$ cat src/rtl/uart_tx_frame_if.sv
// Host-side handshake bundle for uart_tx_frame.
// The host drives data/valid; the transmitter answers with ready.
interface uart_tx_frame_if #(
   parameter int DATA_W = 8
);
   logic [DATA_W-1:0] tx_data;
   logic              tx_valid;
   logic              tx_ready;

   modport master (
      output tx_data,
      output tx_valid,
      input  tx_ready
   );

   modport slave (
      input  tx_data,
      input  tx_valid,
      output tx_ready
   );
endinterface

$ cat src/rtl/uart_tx_frame.sv
// UART frame serialiser: start, LSB-first data, optional parity, 1-2 stops.
// Bit timing is paced by an external single-cycle baud_tick strobe.
module uart_tx_frame #(
   parameter int DATA_W     = 8,
   parameter int PARITY_EN  = 0,
   parameter int PARITY_ODD = 0,
   parameter int STOP_BITS  = 1
) (
   input  logic            clk,
   input  logic            rst_n,
   input  logic            baud_tick,
   uart_tx_frame_if.slave  bus,
   output logic            tx_out,
   output logic            tx_busy,
   output logic            tx_done
);

   if (DATA_W < 5 || DATA_W > 9) begin : g_bad_data_w
      $error("uart_tx_frame: DATA_W must be 5..9");
   end
   if (STOP_BITS < 1 || STOP_BITS > 2) begin : g_bad_stop
      $error("uart_tx_frame: STOP_BITS must be 1..2");
   end
   if (PARITY_EN < 0 || PARITY_EN > 1 ||
       PARITY_ODD < 0 || PARITY_ODD > 1) begin : g_bad_par
      $error("uart_tx_frame: PARITY_EN/PARITY_ODD must be 0..1");
   end

   typedef enum logic [2:0] {
      IDLE, ARMED, START, DATA, PARITY, STOP
   } state_t;

   localparam logic [3:0] LAST_BIT  = 4'(DATA_W - 1);
   localparam logic       LAST_STOP = 1'(STOP_BITS - 1);
   localparam logic       ODD       = (PARITY_ODD != 0);

   state_t            state, state_nxt;
   logic [DATA_W-1:0] shift_reg, shift_nxt;
   logic              parity_bit, parity_nxt;
   logic [3:0]        bit_cnt, bit_nxt;
   logic              stop_cnt, stop_nxt;
   logic              out_nxt, busy_nxt, done_nxt;
   logic              accept;

   assign bus.tx_ready = (state == IDLE);
   assign accept       = bus.tx_valid && bus.tx_ready;

   always_ff @(posedge clk or negedge rst_n) begin
      if (!rst_n) begin
         state      <= IDLE;
         shift_reg  <= '0;
         parity_bit <= 1'b0;
         bit_cnt    <= '0;
         stop_cnt   <= 1'b0;
         tx_out     <= 1'b1;
         tx_busy    <= 1'b0;
         tx_done    <= 1'b0;
      end else begin
         state      <= state_nxt;
         shift_reg  <= shift_nxt;
         parity_bit <= parity_nxt;
         bit_cnt    <= bit_nxt;
         stop_cnt   <= stop_nxt;
         tx_out     <= out_nxt;
         tx_busy    <= busy_nxt;
         tx_done    <= done_nxt;
      end
   end

   // IDLE ignores baud_tick so acceptance never shortens the start bit.
   always_comb begin
      state_nxt = state;
      unique case (state)
         IDLE:    if (accept) state_nxt = ARMED;
         ARMED:   if (baud_tick) state_nxt = START;
         START:   if (baud_tick) state_nxt = DATA;
         DATA: begin
            if (baud_tick && bit_cnt == LAST_BIT)
               state_nxt = (PARITY_EN != 0) ? PARITY : STOP;
         end
         PARITY:  if (baud_tick) state_nxt = STOP;
         STOP: begin
            if (baud_tick && stop_cnt == LAST_STOP)
               state_nxt = IDLE;
         end
         default: state_nxt = IDLE;
      endcase
   end

   always_comb begin
      shift_nxt  = shift_reg;
      parity_nxt = parity_bit;
      bit_nxt    = bit_cnt;
      stop_nxt   = stop_cnt;
      out_nxt    = tx_out;
      busy_nxt   = tx_busy;
      done_nxt   = 1'b0;
      unique case (state)
         IDLE: begin
            if (accept) begin
               shift_nxt  = bus.tx_data;
               parity_nxt = (^bus.tx_data) ^ ODD;
               busy_nxt   = 1'b1;
            end
         end
         ARMED: begin
            if (baud_tick) out_nxt = 1'b0;
         end
         START: begin
            if (baud_tick) begin
               out_nxt   = shift_reg[0];
               shift_nxt = shift_reg >> 1;
               bit_nxt   = '0;
            end
         end
         DATA: begin
            if (baud_tick) begin
               if (bit_cnt != LAST_BIT) begin
                  out_nxt   = shift_reg[0];
                  shift_nxt = shift_reg >> 1;
                  bit_nxt   = bit_cnt + 4'd1;
               end else if (PARITY_EN != 0) begin
                  out_nxt = parity_bit;
               end else begin
                  out_nxt  = 1'b1;
                  stop_nxt = 1'b0;
               end
            end
         end
         PARITY: begin
            if (baud_tick) begin
               out_nxt  = 1'b1;
               stop_nxt = 1'b0;
            end
         end
         STOP: begin
            if (baud_tick) begin
               out_nxt = 1'b1;
               if (stop_cnt == LAST_STOP) begin
                  busy_nxt = 1'b0;
                  done_nxt = 1'b1;
               end else begin
                  stop_nxt = stop_cnt + 1'b1;
               end
            end
         end
         default: ;
      endcase
   end

endmodule
$ cat src/flat_wrapper.sv
// flat-port wrapper written by rule: the top's interface ports become plain ports
module uart_tx_frame_flat 
#(
   parameter int DATA_W     = 8,
   parameter int PARITY_EN  = 0,
   parameter int PARITY_ODD = 0,
   parameter int STOP_BITS  = 1
)
  (clk, rst_n, baud_tick, tx_out, tx_busy, tx_done, bus_tx_data, bus_tx_valid, bus_tx_ready);
  uart_tx_frame_if #(.DATA_W(DATA_W)) bus_i ();
  input  logic clk;
  input  logic rst_n;
  input  logic baud_tick;
  output logic tx_out;
  output logic tx_busy;
  output logic tx_done;
  input wire logic [$bits(bus_i.tx_data)-1:0] bus_tx_data;
  input wire logic [$bits(bus_i.tx_valid)-1:0] bus_tx_valid;
  output wire logic [$bits(bus_i.tx_ready)-1:0] bus_tx_ready;
  assign bus_i.tx_data = bus_tx_data;
  assign bus_i.tx_valid = bus_tx_valid;
  assign bus_tx_ready = bus_i.tx_ready;
  uart_tx_frame #(.DATA_W(DATA_W), .PARITY_EN(PARITY_EN), .PARITY_ODD(PARITY_ODD), .STOP_BITS(STOP_BITS)) u_core (.clk(clk), .rst_n(rst_n), .baud_tick(baud_tick), .bus(bus_i), .tx_out(tx_out), .tx_busy(tx_busy), .tx_done(tx_done));
endmodule
$ cat config.mk
export PLATFORM = ihp-sg13g2
export DESIGN_NAME = uart_tx_frame_flat
export DESIGN_NICKNAME = d
export VERILOG_FILES = /design/src/rtl/uart_tx_frame_if.sv /design/src/rtl/uart_tx_frame.sv /design/src/flat_wrapper.sv
export SDC_FILE = /design/constraint.sdc
export NUM_CORES = 1
export LEC_CHECK = 0
export BUFFER_PORTS_ARGS = -buffer_cell sg13g2_buf_2
export CORE_MARGIN = 20
export CORE_UTILIZATION = 42
export CTS_CLUSTER_DIAMETER = 200
export CTS_CLUSTER_SIZE = 5
export DETAILED_ROUTE_END_ITERATION = 16
export PLACE_DENSITY = 0.67
export SLEW_MARGIN = 20
export SYNTH_ARGS = -nofsm -noshare
export SYNTH_HDL_FRONTEND = slang
export SYNTH_SLANG_ARGS = --single-unit
$ cat constraint.sdc
create_clock -name clk -period 1.5 [get_ports clk]
set_clock_uncertainty 0.1 [all_clocks]
set_input_delay 0.225 -clock clk [delete_from_list [all_inputs] [get_ports clk]]
set_output_delay 0.225 -clock clk [all_outputs]
set_load 0.01 [all_outputs]
$ cat ihp-sg13g2_excerpts/config.mk
# Some lines of ihp-sg13g2/config.mk
# The design's config.mk overrides what is set with ?=.
export DONT_USE_CELLS += \
sg13g2_lgcp_1 \
sg13g2_sighold \
sg13g2_slgcp_1 \
sg13g2_dfrbp_2
export MIN_ROUTING_LAYER    ?= Metal2
export MAX_ROUTING_LAYER    ?= Metal5
$ cat ihp-sg13g2_excerpts/tech.lef
# Some lines of ihp-sg13g2/lef/sg13g2_tech.lef
LAYER Metal2
  TYPE ROUTING ;
  DIRECTION VERTICAL ;
  PITCH 0.48 ;
  WIDTH 0.20 ;
END Metal2
LAYER Metal3
  TYPE ROUTING ;
  DIRECTION HORIZONTAL ;
  PITCH 0.42 ;
  WIDTH 0.20 ;
END Metal3
LAYER Metal4
  TYPE ROUTING ;
  DIRECTION VERTICAL ;
  PITCH 0.48 ;
  WIDTH 0.20 ;
END Metal4
LAYER Metal5
  TYPE ROUTING ;
  DIRECTION HORIZONTAL ;
  PITCH 0.42 ;
  WIDTH 0.20 ;
END Metal5
# Some lines of ihp-sg13g2/lef/sg13g2_stdcell.lef
SITE CoreSite
  CLASS CORE ;
  SIZE 0.48 BY 3.78 ;
END CoreSite
$ cat ihp-sg13g2_excerpts/setRC.tcl
# Some lines of ihp-sg13g2/setRC.tcl
# Resistance in kohm and capacitance in pF, per um of wire. Final timing uses extracted values instead.
set_layer_rc -layer Metal2 -resistance 2.53519E-03 -capacitance 1.69121E-04
set_layer_rc -layer Metal3 -resistance 1.54329E-03 -capacitance 1.82832E-04
set_layer_rc -layer Metal4 -resistance 6.31424E-04 -capacitance 1.66454E-04
set_layer_rc -layer Metal5 -resistance 6.84051E-04 -capacitance 8.57431E-05
set_wire_rc -signal -resistance 2.07259E-03 -capacitance 1.73072E-04
set_wire_rc -clock -resistance 2.48603E-03 -capacitance 1.44812E-04
$ cat ihp-sg13g2_excerpts/cells.lib
/* Parts of the Liberty data used for synthesis and timing (excerpt, values as in the source). It
   holds, for a selection of cell families, the type with the most total area after synthesis of run
   1. It also covers part of the worst setup path after layout of run 1. Some of that path's arcs
   have their delay table, in full. Further tables are examples, with their first few index points
   only. Other cells, attributes and tables are omitted. */
/* ihp-sg13g2/lib/sg13g2_stdcell_typ_1p20V_25C.lib */
library (sg13g2_stdcell_typ_1p20V_25C) {
  delay_model : table_lookup;
  capacitive_load_unit (1,pf);
  leakage_power_unit : "1pW";
  time_unit : "1ns";
  voltage_unit : "1V";
  nom_temperature : 25;
  nom_voltage : 1.2;
  operating_conditions (sg13g2_stdcell_typ_1p20V_25C) {
    process : 1;
    temperature : 25;
    voltage : 1.2;
  }
  lu_table_template (TIMING_DELAY_7x7ds1) {
    variable_1 : input_net_transition;
    variable_2 : total_output_net_capacitance;
  }
  power_lut_template (passive_POWER_7x1ds1) {
    variable_1 : input_transition_time;
  }
  cell (sg13g2_a21oi_1) {
    area : 9.072;
    cell_leakage_power : 114.477;
    pin (Y) {
      direction : "output";
      function : "!((A1*A2)+B1)";
      max_capacitance : 0.3;
    }
    pin (A1) {
      direction : "input";
      capacitance : 0.00301392;
    }
    pin (A2) {
      direction : "input";
      capacitance : 0.00304949;
    }
    pin (B1) {
      direction : "input";
      capacitance : 0.00287829;
    }
  }
  cell (sg13g2_buf_1) {
    area : 7.2576;
    pin (X) {
      direction : "output";
      function : "A";
      max_capacitance : 0.3;
      timing () {
        related_pin : "A";
        timing_sense : positive_unate;
        timing_type : combinational;
        cell_rise (TIMING_DELAY_7x7ds1) {
          index_1 ("0.0186, 0.0966, 0.174, 0.3294, 0.6408, 1.263, 2.5074");
          index_2 ("0.001, 0.0234, 0.039, 0.0648, 0.108, 0.18, 0.3");
          values ( \
            "0.0497009, 0.115315, 0.158891, 0.230819, 0.350969, 0.551218, 0.884669", \
            "0.0829743, 0.149228, 0.192875, 0.26469, 0.385024, 0.585176, 0.91895", \
            "0.103788, 0.170779, 0.214343, 0.286279, 0.406452, 0.606907, 0.940268", \
            "0.132908, 0.202704, 0.246186, 0.317797, 0.437829, 0.63809, 0.971759", \
            "0.172056, 0.249008, 0.292117, 0.363637, 0.483223, 0.683356, 1.01661", \
            "0.224761, 0.315172, 0.358203, 0.429152, 0.5489, 0.747993, 1.08054", \
            "0.295565, 0.406667, 0.45348, 0.525325, 0.64542, 0.845755, 1.1786" \
          );
        }
      }
    }
    pin (A) {
      direction : "input";
      capacitance : 0.00226339;
    }
  }
  cell (sg13g2_dfrbpq_1) {
    area : 48.9888;
    cell_leakage_power : 510.516;
    pin (Q) {
      direction : "output";
      function : "IQ";
      max_capacitance : 0.3;
      timing () {
        related_pin : "CLK";
        timing_sense : non_unate;
        timing_type : rising_edge;
        cell_rise (TIMING_DELAY_7x7ds1) {
          index_1 ("0.0186, 0.0966, 0.174, 0.3294, 0.6408, 1.263, 2.5074");
          index_2 ("0.001, 0.0234, 0.039, 0.0648, 0.108, 0.18, 0.3");
          values ( \
            "0.156312, 0.221556, 0.264872, 0.336742, 0.456284, 0.655461, 0.98727", \
            "0.193883, 0.259702, 0.303134, 0.374646, 0.494267, 0.693571, 1.02603", \
            "0.219552, 0.28525, 0.328671, 0.400172, 0.519756, 0.718981, 1.05283", \
            "0.258003, 0.323679, 0.367198, 0.438686, 0.558207, 0.75734, 1.0894", \
            "0.313349, 0.378983, 0.422406, 0.494019, 0.613563, 0.812697, 1.14462", \
            "0.389671, 0.455303, 0.498808, 0.570266, 0.689911, 0.889149, 1.22102", \
            "0.492522, 0.55849, 0.601935, 0.673454, 0.793027, 0.992345, 1.32417" \
          );
        }
      }
    }
    pin (CLK) {
      direction : "input";
      capacitance : 0.00276968;
      internal_power () {
        rise_power (passive_POWER_7x1ds1) {
          index_1 ("0.0186, 0.0966");
          values ( \
            "0.0110468, 0.0106605" \
          );
        }
      }
    }
    pin (D) {
      direction : "input";
      capacitance : 0.00141962;
    }
    pin (RESET_B) {
      direction : "input";
      capacitance : 0.00508666;
    }
    ff (IQ,IQN) {
      clear : "RESET_B'";
      clocked_on : "CLK";
      next_state : "D";
    }
  }
  cell (sg13g2_mux2_1) {
    area : 18.144;
    cell_leakage_power : 246.339;
    pin (X) {
      direction : "output";
      function : "(!S*A0)+(S*A1)";
      max_capacitance : 0.3;
    }
    pin (A0) {
      direction : "input";
      capacitance : 0.00278055;
    }
    pin (A1) {
      direction : "input";
      capacitance : 0.00288461;
    }
    pin (S) {
      direction : "input";
      capacitance : 0.00505031;
    }
  }
  cell (sg13g2_nor2_1) {
    area : 7.2576;
    cell_leakage_power : 82.9235;
    pin (Y) {
      direction : "output";
      function : "!(A+B)";
      max_capacitance : 0.3;
    }
    pin (A) {
      direction : "input";
      capacitance : 0.00304068;
    }
    pin (B) {
      direction : "input";
      capacitance : 0.00291906;
    }
  }
  cell (sg13g2_o21ai_1) {
    area : 9.072;
    cell_leakage_power : 126.64;
    pin (Y) {
      direction : "output";
      function : "!((A1+A2)*B1)";
      max_capacitance : 0.3;
    }
    pin (A1) {
      direction : "input";
      capacitance : 0.00337155;
    }
    pin (A2) {
      direction : "input";
      capacitance : 0.0033406;
    }
    pin (B1) {
      direction : "input";
      capacitance : 0.00320963;
    }
  }
}
# Use of the excerpt's cells after synthesis of run 1
# lib_cell n area_um2
set synth_cell_usage {}
lappend synth_cell_usage {dfrbpq_1 18 881.8}
lappend synth_cell_usage {mux2_1 15 272.2}
lappend synth_cell_usage {o21ai_1 10 90.7}
lappend synth_cell_usage {a21oi_1 7 63.5}
lappend synth_cell_usage {nor2_1 7 50.8}
lappend synth_cell_usage {buf_1 2 14.5}
lappend synth_cell_usage {{other types (15)} 35 362.7}
lappend synth_cell_usage {{all cells} 94 1736.2}

# Worst setup path after layout of run 1, arc by arc
# Extracted parasitics: loads include the wires, and delays are computed at the effective capacitance, not at the whole load.
dict set report layout_launch {
  kind {flip-flop to flip-flop}
  launch_clock_arrival_ns 0.1818
}
# lib_cell arc edges wire_delay_in_ns input_slew_ns load_cap_pF cell_delay_ns out_arrival_ns
set layout_arcs {}
lappend layout_arcs {dfrbpq_1 {CLK -> Q} {rise -> rise} 0.0000 0.0511 0.0195 0.2260 0.4077}
lappend layout_arcs {nand3_1 {B -> Y} {rise -> fall} 0.0002 0.0867 0.0142 0.1604 0.5683}
lappend layout_arcs {or2_1 {B -> X} {fall -> fall} 0.0001 0.1399 0.0095 0.1558 0.7242}
lappend layout_arcs {a22oi_1 {B1 -> Y} {fall -> rise} 0.0001 0.0478 0.0041 0.0870 0.8113}
lappend layout_arcs {buf_1 {A -> X} {rise -> rise} 0.0000 0.0770 0.0510 0.2175 1.0288}
lappend layout_arcs {mux2_1 {S -> X} {rise -> fall} 0.0004 0.2122 0.0031 0.2071 1.2362}
dict set report layout_path_end {
  arrival_ns 1.2362
  t_required_ns 1.4715
  setup_slack_ns 0.2352
}

==> impl_metrics.json, run 1 <==
{
  "run_status": "finished, final reports clean",
  "period_needed_ps": 1260,
  "antenna_left": 0,
  "critPathArrivalTime_ps": 1240,
  "path_depth": 5,
  "crit_family": "simple AND/OR/NAND/NOR gates",
  "h-tree-depth": 2,
  "ctsResizeCount": 0,
  "rr_startpoint": "u_core.bit_cnt[0]$_DFFE_PN0P_",
  "worstSetupEndpointType": "flop",
  "dp_hpwl_mm": 2.06,
  "yosysSeqAreaShare_pct": 50.8,
  "drt_iter0_markers": 76,
  "start_util_pct": 45.0,
  "antenna_found_initial": 0,
  "drv_fanout": 0,
  "yosys-top-cells-area": "dfrbpq_1, mux2_1, o21ai_1",
  "cts_made_buffers": 5,
  "totalWireLength_mm": 2.67,
  "grt_pass1_vias": 728,
  "dr_wl_metal3_mm": 1.12,
  "n_antenna_cell": 0,
  "cts_tree": "built",
  "synth_area_leader_cell": "dfrbpq_1",
  "worst_pin_slew_ps": 232,
  "vias": 702,
  "power_density_nw_per_um2": 891,
  "slowest_delay_ps": 230,
  "grt_setup_unrepaired": "no",
  "num-nets-final": 130,
  "slowest_stage": "dfrbpq_1",
  "max_cap_viol_count": 0,
  "pin_count": 16,
  "crit_type": "flop to flop",
  "gp_congestion": 0.487,
  "post-route-util_pct": 48.8,
  "grt_overflow": 0,
  "setup_viol": 0,
  "taps": 0,
  "hp-class": "input pin to asynchronous set/reset pin",
  "hold_buffers": 0,
  "viasPerCell": 5.95,
  "irDropWorstVdd_v": 0.00409,
  "crit_fanout": 8,
  "synth_nets": 106,
  "leakage_nw": 132,
  "drive_gt1_share_pct": 19.5,
  "firstDrtPassIters": 4,
  "synth_top_area_share_pct": 50.8,
  "slew_viol_final": 0,
  "largest_reg_flops": 8,
  "grt_max_degree": 9,
  "insertion_delay_ps": 190,
  "synthCells": 94,
  "rows": 16,
  "track_usage_pct": 3.83,
  "yosys_register_bits": 18,
  "clock-sinks": 18,
  "clockBufferDepth": 2,
  "dieArea_um2": 10900,
  "io_buffers": 15,
  "rr_endpoint": "u_core.shift_reg[2]$_DFFE_PN0P_",
  "ys_types": 21,
  "wl_per_cell_um": 22.6,
  "synth_warnings": 1,
  "fin_setup_tns_ps": 0,
  "fp.dieH_um": 104,
  "path_cells": "nand3_1, or2_1, a22oi_1, buf_1, mux2_1",
  "core-area_um2": 3860,
  "clk_pin_slew_ps": 60,
  "hold_viol": 0,
  "die_w_um": 104,
  "routed-wl-metal4_um": 53,
  "max_freq_mhz": 791,
  "rr_worst_depth": 5,
  "wl_metal2_mm": 1.50,
  "r2r_slack_ps": 240,
  "drcViolationCount": 0,
  "syn-cell-area_um2": 1740,
  "cts_setup_buffers": 0,
  "synth_area_per_cell_um2": 18.5,
  "area_delta_synth_final_pct": 8.46,
  "max_slew_margin_pct": 90.7,
  "grt_pass1_wl_mm": 4.34,
  "clock-root-buffer": "buf_2",
  "critical_path_buf_inv_count": 1,
  "cp_data_required_time_ps": 1470,
  "fin_crit_sh_pct": 84.3,
  "cp-start-kind": "flop"
}
-- stage by stage --
stage | area (um2) | hold WS (ps) | power, mW | instances | setup slack, ps
2_1_floorplan | 1740 | 171 | 1.44 | 94 | 418
3_3_place_gp | 1830 | 191 | 1.50 | 111 | 272
3_5_place_dp | 1830 | 191 | 1.51 | 111 | 241
4_1_cts | 1880 | 126 | 1.69 | 118 | 229
5_1_grt | 1880 | 112 | 1.78 | 118 | 157
6_report | 1880 | 131 | 1.68 | 118 | 235
-- area by class of cell --
| type | instances | area (um2) |
|---|---|---|
| Fill cell | 230 | 1980 |
| Sequential cell | 18 | 882 |
| Multi-Input combinational cell | 65 | 724 |
| Timing Repair Buffer | 22 | 189 |
| Clock buffer | 5 | 45.4 |
| Inverter | 6 | 32.7 |
| Clock inverter | 2 | 10.9 |
-- cells by family after synthesis --
kind of cell,count (synthesis),synth area share (%)
buffers and inverters,11,7.52
DFF,18,50.8
AOI/OAI and AO/OA,22,12.1
muxes,15,15.7
and+or+nand+nor,28,13.9
-- Yosys cell counts (all sizes together) --
| library cell | n |
|---|---|
| o21ai | 10 |
| buf | 5 |
| mux2 | 15 |
| nand2b | 3 |
| a22oi | 4 |
| a21o | 1 |
| nand3 | 2 |
| nor2 | 7 |
| nor2b | 4 |
| a21oi | 7 |
| inv | 6 |
| or2 | 4 |
| nand3b | 1 |
| dfrbpq | 18 |
| nor3 | 1 |
| nand2 | 5 |
| and2 | 1 |
-- cells in the final DEF, fill, tap and decap left out, types with 2 or more instances in the layout --
master    instances
mux2_1           15
a21oi_1           7
nand2b_1          3
buf_1             6
nand3_1           2
nor2b_1           3
o21ai_1          10
nand2_1           5
dfrbpq_1         18
buf_2            21
a22oi_1           4
nor2_1            7
inv_1             8
or2_1             4
-- power by group --
part | internal [mW] | total [mW] | switching, mW
registers | 0.898 | 0.981 | 0.0832
clock network | 0.0703 | 0.178 | 0.108
logic | 0.297 | 0.520 | 0.222
-- worst reg2reg max path, stage delays in order, from the launching register on --
cell      delay [ps]
dfrbpq_1         230
nand3_1          160
or2_1            160
a22oi_1           90
buf_1            220
mux2_1           210
-- how the worst max path moves through the flow --
stage                                                 end  slack, ps                     startpoint
after detailed placement  u_core.shift_reg[4]$_DFFE_PN0P_        240  u_core.bit_cnt[0]$_DFFE_PN0P_
after CTS                 u_core.shift_reg[4]$_DFFE_PN0P_        230  u_core.bit_cnt[0]$_DFFE_PN0P_
after floorplan           u_core.shift_reg[7]$_DFFE_PN0P_        420    u_core.state[2]$_DFFE_PN0P_
after global placement    u_core.shift_reg[0]$_DFFE_PN0P_        270  u_core.bit_cnt[0]$_DFFE_PN0P_
final                     u_core.shift_reg[2]$_DFFE_PN0P_        240  u_core.bit_cnt[0]$_DFFE_PN0P_
after global routing      u_core.shift_reg[4]$_DFFE_PN0P_        160  u_core.bit_cnt[0]$_DFFE_PN0P_
-- layer usage --
| layer | up-vias | global-route usage (%) | part of all wire, % |
|---|---|---|---|
| Metal1 | 382 | - | - |
| Metal2 | 305 | 10.1 | 56 |
| Metal3 | 15 | 5.76 | 42 |
| Metal4 | 0 | 0 | 2.0 |
| Metal5 | - | 0 | 0 |
No activity file was read; power rests on OpenSTA's default activity.
==> run 2, diff against run 1 <==
ABC_AREA = 1   (was default)
PLACE_DENSITY = 0.68   (was 0.67)
clock period = 1.1 ns   (was 1.5 ns; I/O delays follow)
==> run 2 against run 1 <==
Design area increased by 21%. Sequential share of layout area is 7.9 points lower. Synthesized area grew 14%. Clock-buffer cell count stayed put. Critical path depth grew 1. Wire length increased by 28%. Combinational power increased by 82%. Global-route usage up 0.32 points. Final cell count increased by 60%. Sequential cell count unchanged. Die area rose by 8.8%.
==> impl_metrics.json, run 2 <==
{
  "run_status": "finished, final reports clean",
  "fin_crit_sh_pct": 93.9,
  "rr_worst_depth": 6,
  "layout_commonest_cell": "nand2_1",
  "finalNonFillerCells": 189,
  "viasPerCell": 5.34,
  "syn-cell-area_um2": 1990,
  "rr_startpoint": "u_core.state[1]$_DFFE_PN0P_",
  "r2r_slack_ps": 70,
  "slowest_delay_ps": 230,
  "insertion_delay_ps": 190,
  "placed_cell_area_um2": 2160,
  "ys_top_cells_by_count": "nand2_1, dfrbpq_1, inv_1",
  "hp-class": "input pin to asynchronous set/reset pin",
  "path_cells": "nand2_1, nor2_2, a21oi_2, buf_1, nand3_1, nand2_1",
  "gp_congestion": 0.500,
  "cts_made_buffers": 5,
  "core-area_um2": 4380,
  "clock-sinks": 18,
  "synth_top_area_share_pct": 44.4,
  "period_needed_ps": 1030,
  "max_freq_mhz": 968,
  "synth_most_common_cell": "nand2_1",
  "grt_overflow": 0,
  "grt_pass1_wl_mm": 5.41,
  "drv_fanout": 0,
  "worstSetupEndpointType": "flop",
  "postLayoutCellArea_um2": 2280,
  "antenna_left": 0,
  "max_slew_margin_pct": 91.0,
  "num-nets-final": 201,
  "worst_pin_slew_ps": 226,
  "synth_nets": 164,
  "post-route-util_pct": 52.1,
  "crit_fanout": 7,
  "critPathArrivalTime_ps": 1010,
  "hold_viol": 0,
  "synth_warnings": 1,
  "yosys-top-cells-area": "dfrbpq_1, nand2_1, nand3_1",
  "slew_viol_final": 0,
  "wl_per_cell_um": 18.0,
  "vias": 1009,
  "drcViolationCount": 0,
  "crit_top_cell": "nand2_1",
  "h-tree-depth": 2,
  "final_cell_mix": "nand2_1, buf_2, inv_1",
  "clock-root-buffer": "buf_2",
  "n_antenna_cell": 0,
  "cp_data_required_time_ps": 1080,
  "fin_hold_ws_ps": 76.7,
  "yosysSeqAreaShare_pct": 44.4,
  "synth_area_per_cell_um2": 13.1,
  "cts_tree": "built",
  "crit_family": "simple AND/OR/NAND/NOR gates",
  "io_buffers": 15,
  "leakage_nw": 137,
  "drive_gt1_share_pct": 22.8,
  "firstDrtPassIters": 4,
  "slowest_stage": "dfrbpq_2",
  "largest_reg_flops": 8,
  "setup_viol": 0,
  "taps": 0,
  "clockBufferDepth": 2,
  "critical_path_buf_inv_count": 1,
  "die_w_um": 109,
  "place_inst": 177,
  "max_cap_viol_count": 0,
  "irDropWorstVdd_v": 0.00697,
  "fill_cells": 280,
  "cp-start-kind": "flop",
  "grt_pass1_vias": 981,
  "drt_iter0_markers": 75,
  "dp_hpwl_mm": 2.63,
  "start_util_pct": 45.4,
  "grt_max_degree": 9,
  "synthCells": 152,
  "dieArea_um2": 11800,
  "rows": 17,
  "power_density_nw_per_um2": 1110,
  "fp.dieH_um": 109,
  "synth_area_leader_cell": "dfrbpq_1",
  "rr_endpoint": "u_core.shift_reg[5]$_DFFE_PN0P_",
  "totalWireLength_mm": 3.41,
  "pin_count": 16,
  "clk_pin_slew_ps": 60,
  "area_delta_synth_final_pct": 14.8,
  "ys.flop_type": "dfrbpq_1",
  "crit_type": "flop to flop",
  "yosys_register_bits": 18,
  "antenna_found_initial": 0,
  "track_usage_pct": 4.15,
  "ys_types": 19,
  "fin_setup_tns_ps": 0
}
## run 2: cell count changes in the layout (fill, tap and decap cells not counted), moves of 3 or more
cell / previous run / this run
nand2_1: 5 / 52
mux2_1: 15 / 0
nand3_1: 2 / 17
inv_1: 8 / 19
buf_1: 6 / 13
nor2_2: 0 / 5
a22oi_1: 4 / 0
or2_1: 4 / 0
buf_2: 21 / 24
dfrbpq_1: 18 / 15
dfrbpq_2: 0 / 3
inv_2: 0 / 3
nand2_2: 0 / 3
## run 2: worst reg2reg max path: cells and delay by family, from the launching register on
family                 cells  stage delay [ps]
AND/OR/NAND/NOR            4              320
flip-flops                 1              230
buffers and inverters      1              140
AO/OA/AOI/OAI              1              130
## run 2: power by group
group          internal [mW]  total, mW  switching (mW)
Combinational          0.389      0.948           0.559
Clock                 0.0956      0.237           0.141
Sequential              1.23       1.35           0.114
Total                   1.72       2.53           0.814
## run 2: timing repair
item,in CTS,in global routing
endpoints found under the setup margin,2,17
hold buffers,0,0
resized for setup,1,9
pin swaps,0,4
setup buffers,0,5
## run 2: per-layer routing
metal | global-route usage (%) | wire, um | vias to the layer above
Metal1 | - | - | 563
Metal2 | 9.94 | 1740 | 438
Metal3 | 7.02 | 1630 | 8
Metal4 | 0 | 36 | 0
Metal5 | 0 | 0 | -
## run 2: final cells by class
class                      count  area [um2]  share of cell area (%)
inverter                      21         132                    5.81
timing repair buffer          33         281                    12.3
clock buffer                   5        45.4                    1.99
clock inverter                 2        10.9                   0.477
sequential                    18         887                    38.9
multi-input combinational    110         924                    40.5
## run 2: through the flow
step,worst slack [ps],power [mW]
final,67.0,2.53
after global routing,-20.4,2.72
after CTS,2.09,2.49
after global placement,42.0,2.23
after floorplan,133,2.00
after detailed placement,9.23,2.25
## run 2: cell families (layout without fill, tap and decap cells)
| group | Yosys count | count (layout) | share of synthesized area, % |
|---|---|---|---|
| AOI/OAI and AO/OA | 16 | 16 | 7.85 |
| buffers and inverters | 24 | 61 | 10.0 |
| and+or+nand+nor | 94 | 94 | 37.7 |
| DFF | 18 | 18 | 44.4 |
## run 2: worst max path at each step
stage                           startpoint                              end  cells after the start
4_1_cts        u_core.state[1]$_DFFE_PN0P_    u_core.bit_cnt[1]$_DFFE_PN0P_                      6
3_3_place_gp   u_core.state[1]$_DFFE_PN0P_  u_core.shift_reg[4]$_DFFE_PN0P_                      7
3_5_place_dp   u_core.state[2]$_DFFE_PN0P_  u_core.shift_reg[0]$_DFFE_PN0P_                      7
6_report       u_core.state[1]$_DFFE_PN0P_  u_core.shift_reg[5]$_DFFE_PN0P_                      6
2_1_floorplan  u_core.state[2]$_DFFE_PN0P_  u_core.shift_reg[0]$_DFFE_PN0P_                      8
5_1_grt        u_core.state[1]$_DFFE_PN0P_    u_core.bit_cnt[1]$_DFFE_PN0P_                      6
==> run 3, diff against run 2 <==
CORE_UTILIZATION = 40   (was 42)
PLACE_DENSITY = 0.66   (was 0.68)
==> run 3 against run 2 <==
Final cell count down 1.6%. Hold slack better by 7.3 ps. Die area rose by 3.1%. First-iteration DRC count up 4.0%. Clock-buffer cell count is the same. Sequential cell count stayed put. Maximum frequency is 0.24% lower. Critical endpoint is now u_core.shift_reg[2]$_DFFE_PN0P_. Highest routed layer unchanged.
==> impl_metrics.json, run 3 (same netlist as run 2, synthesis figures left out) <==
{
  "run_status": "finished, final reports clean",
  "antenna_left": 0,
  "worstSetupEndpointType": "flop",
  "viasPerCell": 5.44,
  "gp_congestion": 0.486,
  "area_delta_synth_final_pct": 15.0,
  "taps": 0,
  "largest_reg_flops": 8,
  "totalWireLength_mm": 3.39,
  "wl_per_cell_um": 18.2,
  "drcViolationCount": 0,
  "dp_hpwl_mm": 2.68,
  "start_util_pct": 44.1,
  "h-tree-depth": 2,
  "slew_viol_final": 0,
  "grt_pass1_vias": 1001,
  "n_antenna_cell": 0,
  "core-area_um2": 4500,
  "clock-sinks": 18,
  "clock-root-buffer": "buf_4",
  "drive_gt1_share_pct": 23.1,
  "insertion_delay_ps": 190,
  "clk_pin_slew_ps": 40,
  "cts_made_buffers": 5,
  "grt_max_degree": 9,
  "track_usage_pct": 4.26,
  "critPathArrivalTime_ps": 1010,
  "fin_setup_tns_ps": 0,
  "hold_viol": 0,
  "setup_viol": 0,
  "final_cell_mix": "nand2_1, buf_2, inv_1",
  "pin_count": 16,
  "drv_fanout": 0,
  "postLayoutCellArea_um2": 2280,
  "fin_crit_sh_pct": 94.1,
  "multiInputGateArea_um2": 920,
  "fp.dieH_um": 110,
  "placed_cell_area_um2": 2150,
  "antenna_found_initial": 0,
  "max_cap_viol_count": 0,
  "num-nets-final": 198,
  "finalNonFillerCells": 186,
  "power_density_nw_per_um2": 1140,
  "max_slew_margin_pct": 90.8,
  "dieArea_um2": 12200,
  "max_freq_mhz": 966,
  "crit_type": "flop to flop",
  "firstDrtPassIters": 4,
  "cp-start-kind": "flop",
  "place_inst": 176,
  "hp-class": "input pin to asynchronous set/reset pin",
  "regArea_um2": 887,
  "cp_data_required_time_ps": 1070,
  "place_ws_ps": -31.5,
  "leakage_nw": 146,
  "cts_tree": "built",
  "grt_pass1_wl_mm": 5.77,
  "vias": 1011,
  "rows": 17,
  "period_needed_ps": 1040,
  "die_w_um": 110,
  "clockBufferDepth": 2,
  "crit_fanout": 8,
  "drt_iter0_markers": 78,
  "layout_commonest_cell": "nand2_1",
  "fill_cells": 285,
  "io_buffers": 15,
  "worst_pin_slew_ps": 231,
  "irDropWorstVdd_v": 0.0197,
  "finalWorstSetupSlack_ps": 64.5,
  "total_power_mw": 2.61,
  "grt_overflow": 0
}
run 3: cell count changes in the layout (fill, tap and decap cells not counted), sizes merged:
cell,previous run,this run
buf,38,35
run 3: worst max-delay path, cell delays in order, from the launching register on:
cell and delay, ps:
dfrbpq_2 240, buf_1 90, nor2_2 80, buf_2 140, nand2_1 60, o21ai_1 50
nand3_1 110, nand2_1 60
run 3: metrics by stage:
step	hold WS, ps	util [%]
finish	84.0	50.7
global route	77.9	50.7
CTS	84.0	49.7
detailed placement	181	47.7
global placement	176	47.7
floorplan	162	-
run 3: timing repair:
action	4_1_cts	5_1_grt
hold buffers	0	0
gates resized for setup	3	7
setup buffers	0	3
pin swaps	0	1
endpoints found under the setup margin	4	14
run 3: path summary, 6_finish.rpt:
path                                                 start                         endpoint  slack, ps  cells after the start
setup reg to reg               u_core.state[2]$_DFFE_PN0P_  u_core.shift_reg[2]$_DFFE_PN0P_         60                      7
hold / removal                                       rst_n  u_core.shift_reg[7]$_DFFE_PN0P_         80                      1
min in group clk                                 baud_tick         u_core.tx_done$_DFF_PN0_         90                      3
hold reg to reg            u_core.shift_reg[3]$_DFFE_PN0P_  u_core.shift_reg[3]$_DFFE_PN0P_        190                      2
setup / recovery               u_core.state[2]$_DFFE_PN0P_  u_core.shift_reg[2]$_DFFE_PN0P_         60                      7
max in group asynchronous                            rst_n      u_core.state[1]$_DFFE_PN0P_        510                      2
run 3: area by class of cell:
class,count,share of cell area [%]
multi-input cells,110,40.3
flip-flops and latches,18,38.8
repair buffers,30,11.4
inverters,21,5.80
clock buffers,5,3.18
clock inverters,2,0.477
run 3: report_power, final:
part	total [mW]	switching, mW	internal, mW
Combinational	0.926	0.549	0.376
Clock	0.329	0.156	0.172
Sequential	1.35	0.116	1.24
Total	2.61	0.822	1.78
run 3: per-layer routing:
layer   routed length [um]  GRT usage (%)  vias up
Metal1                   -              -      560
Metal2                1820           11.1      441
Metal3                1530           6.56       10
Metal4                  40              0        0
Metal5                   0              0        -
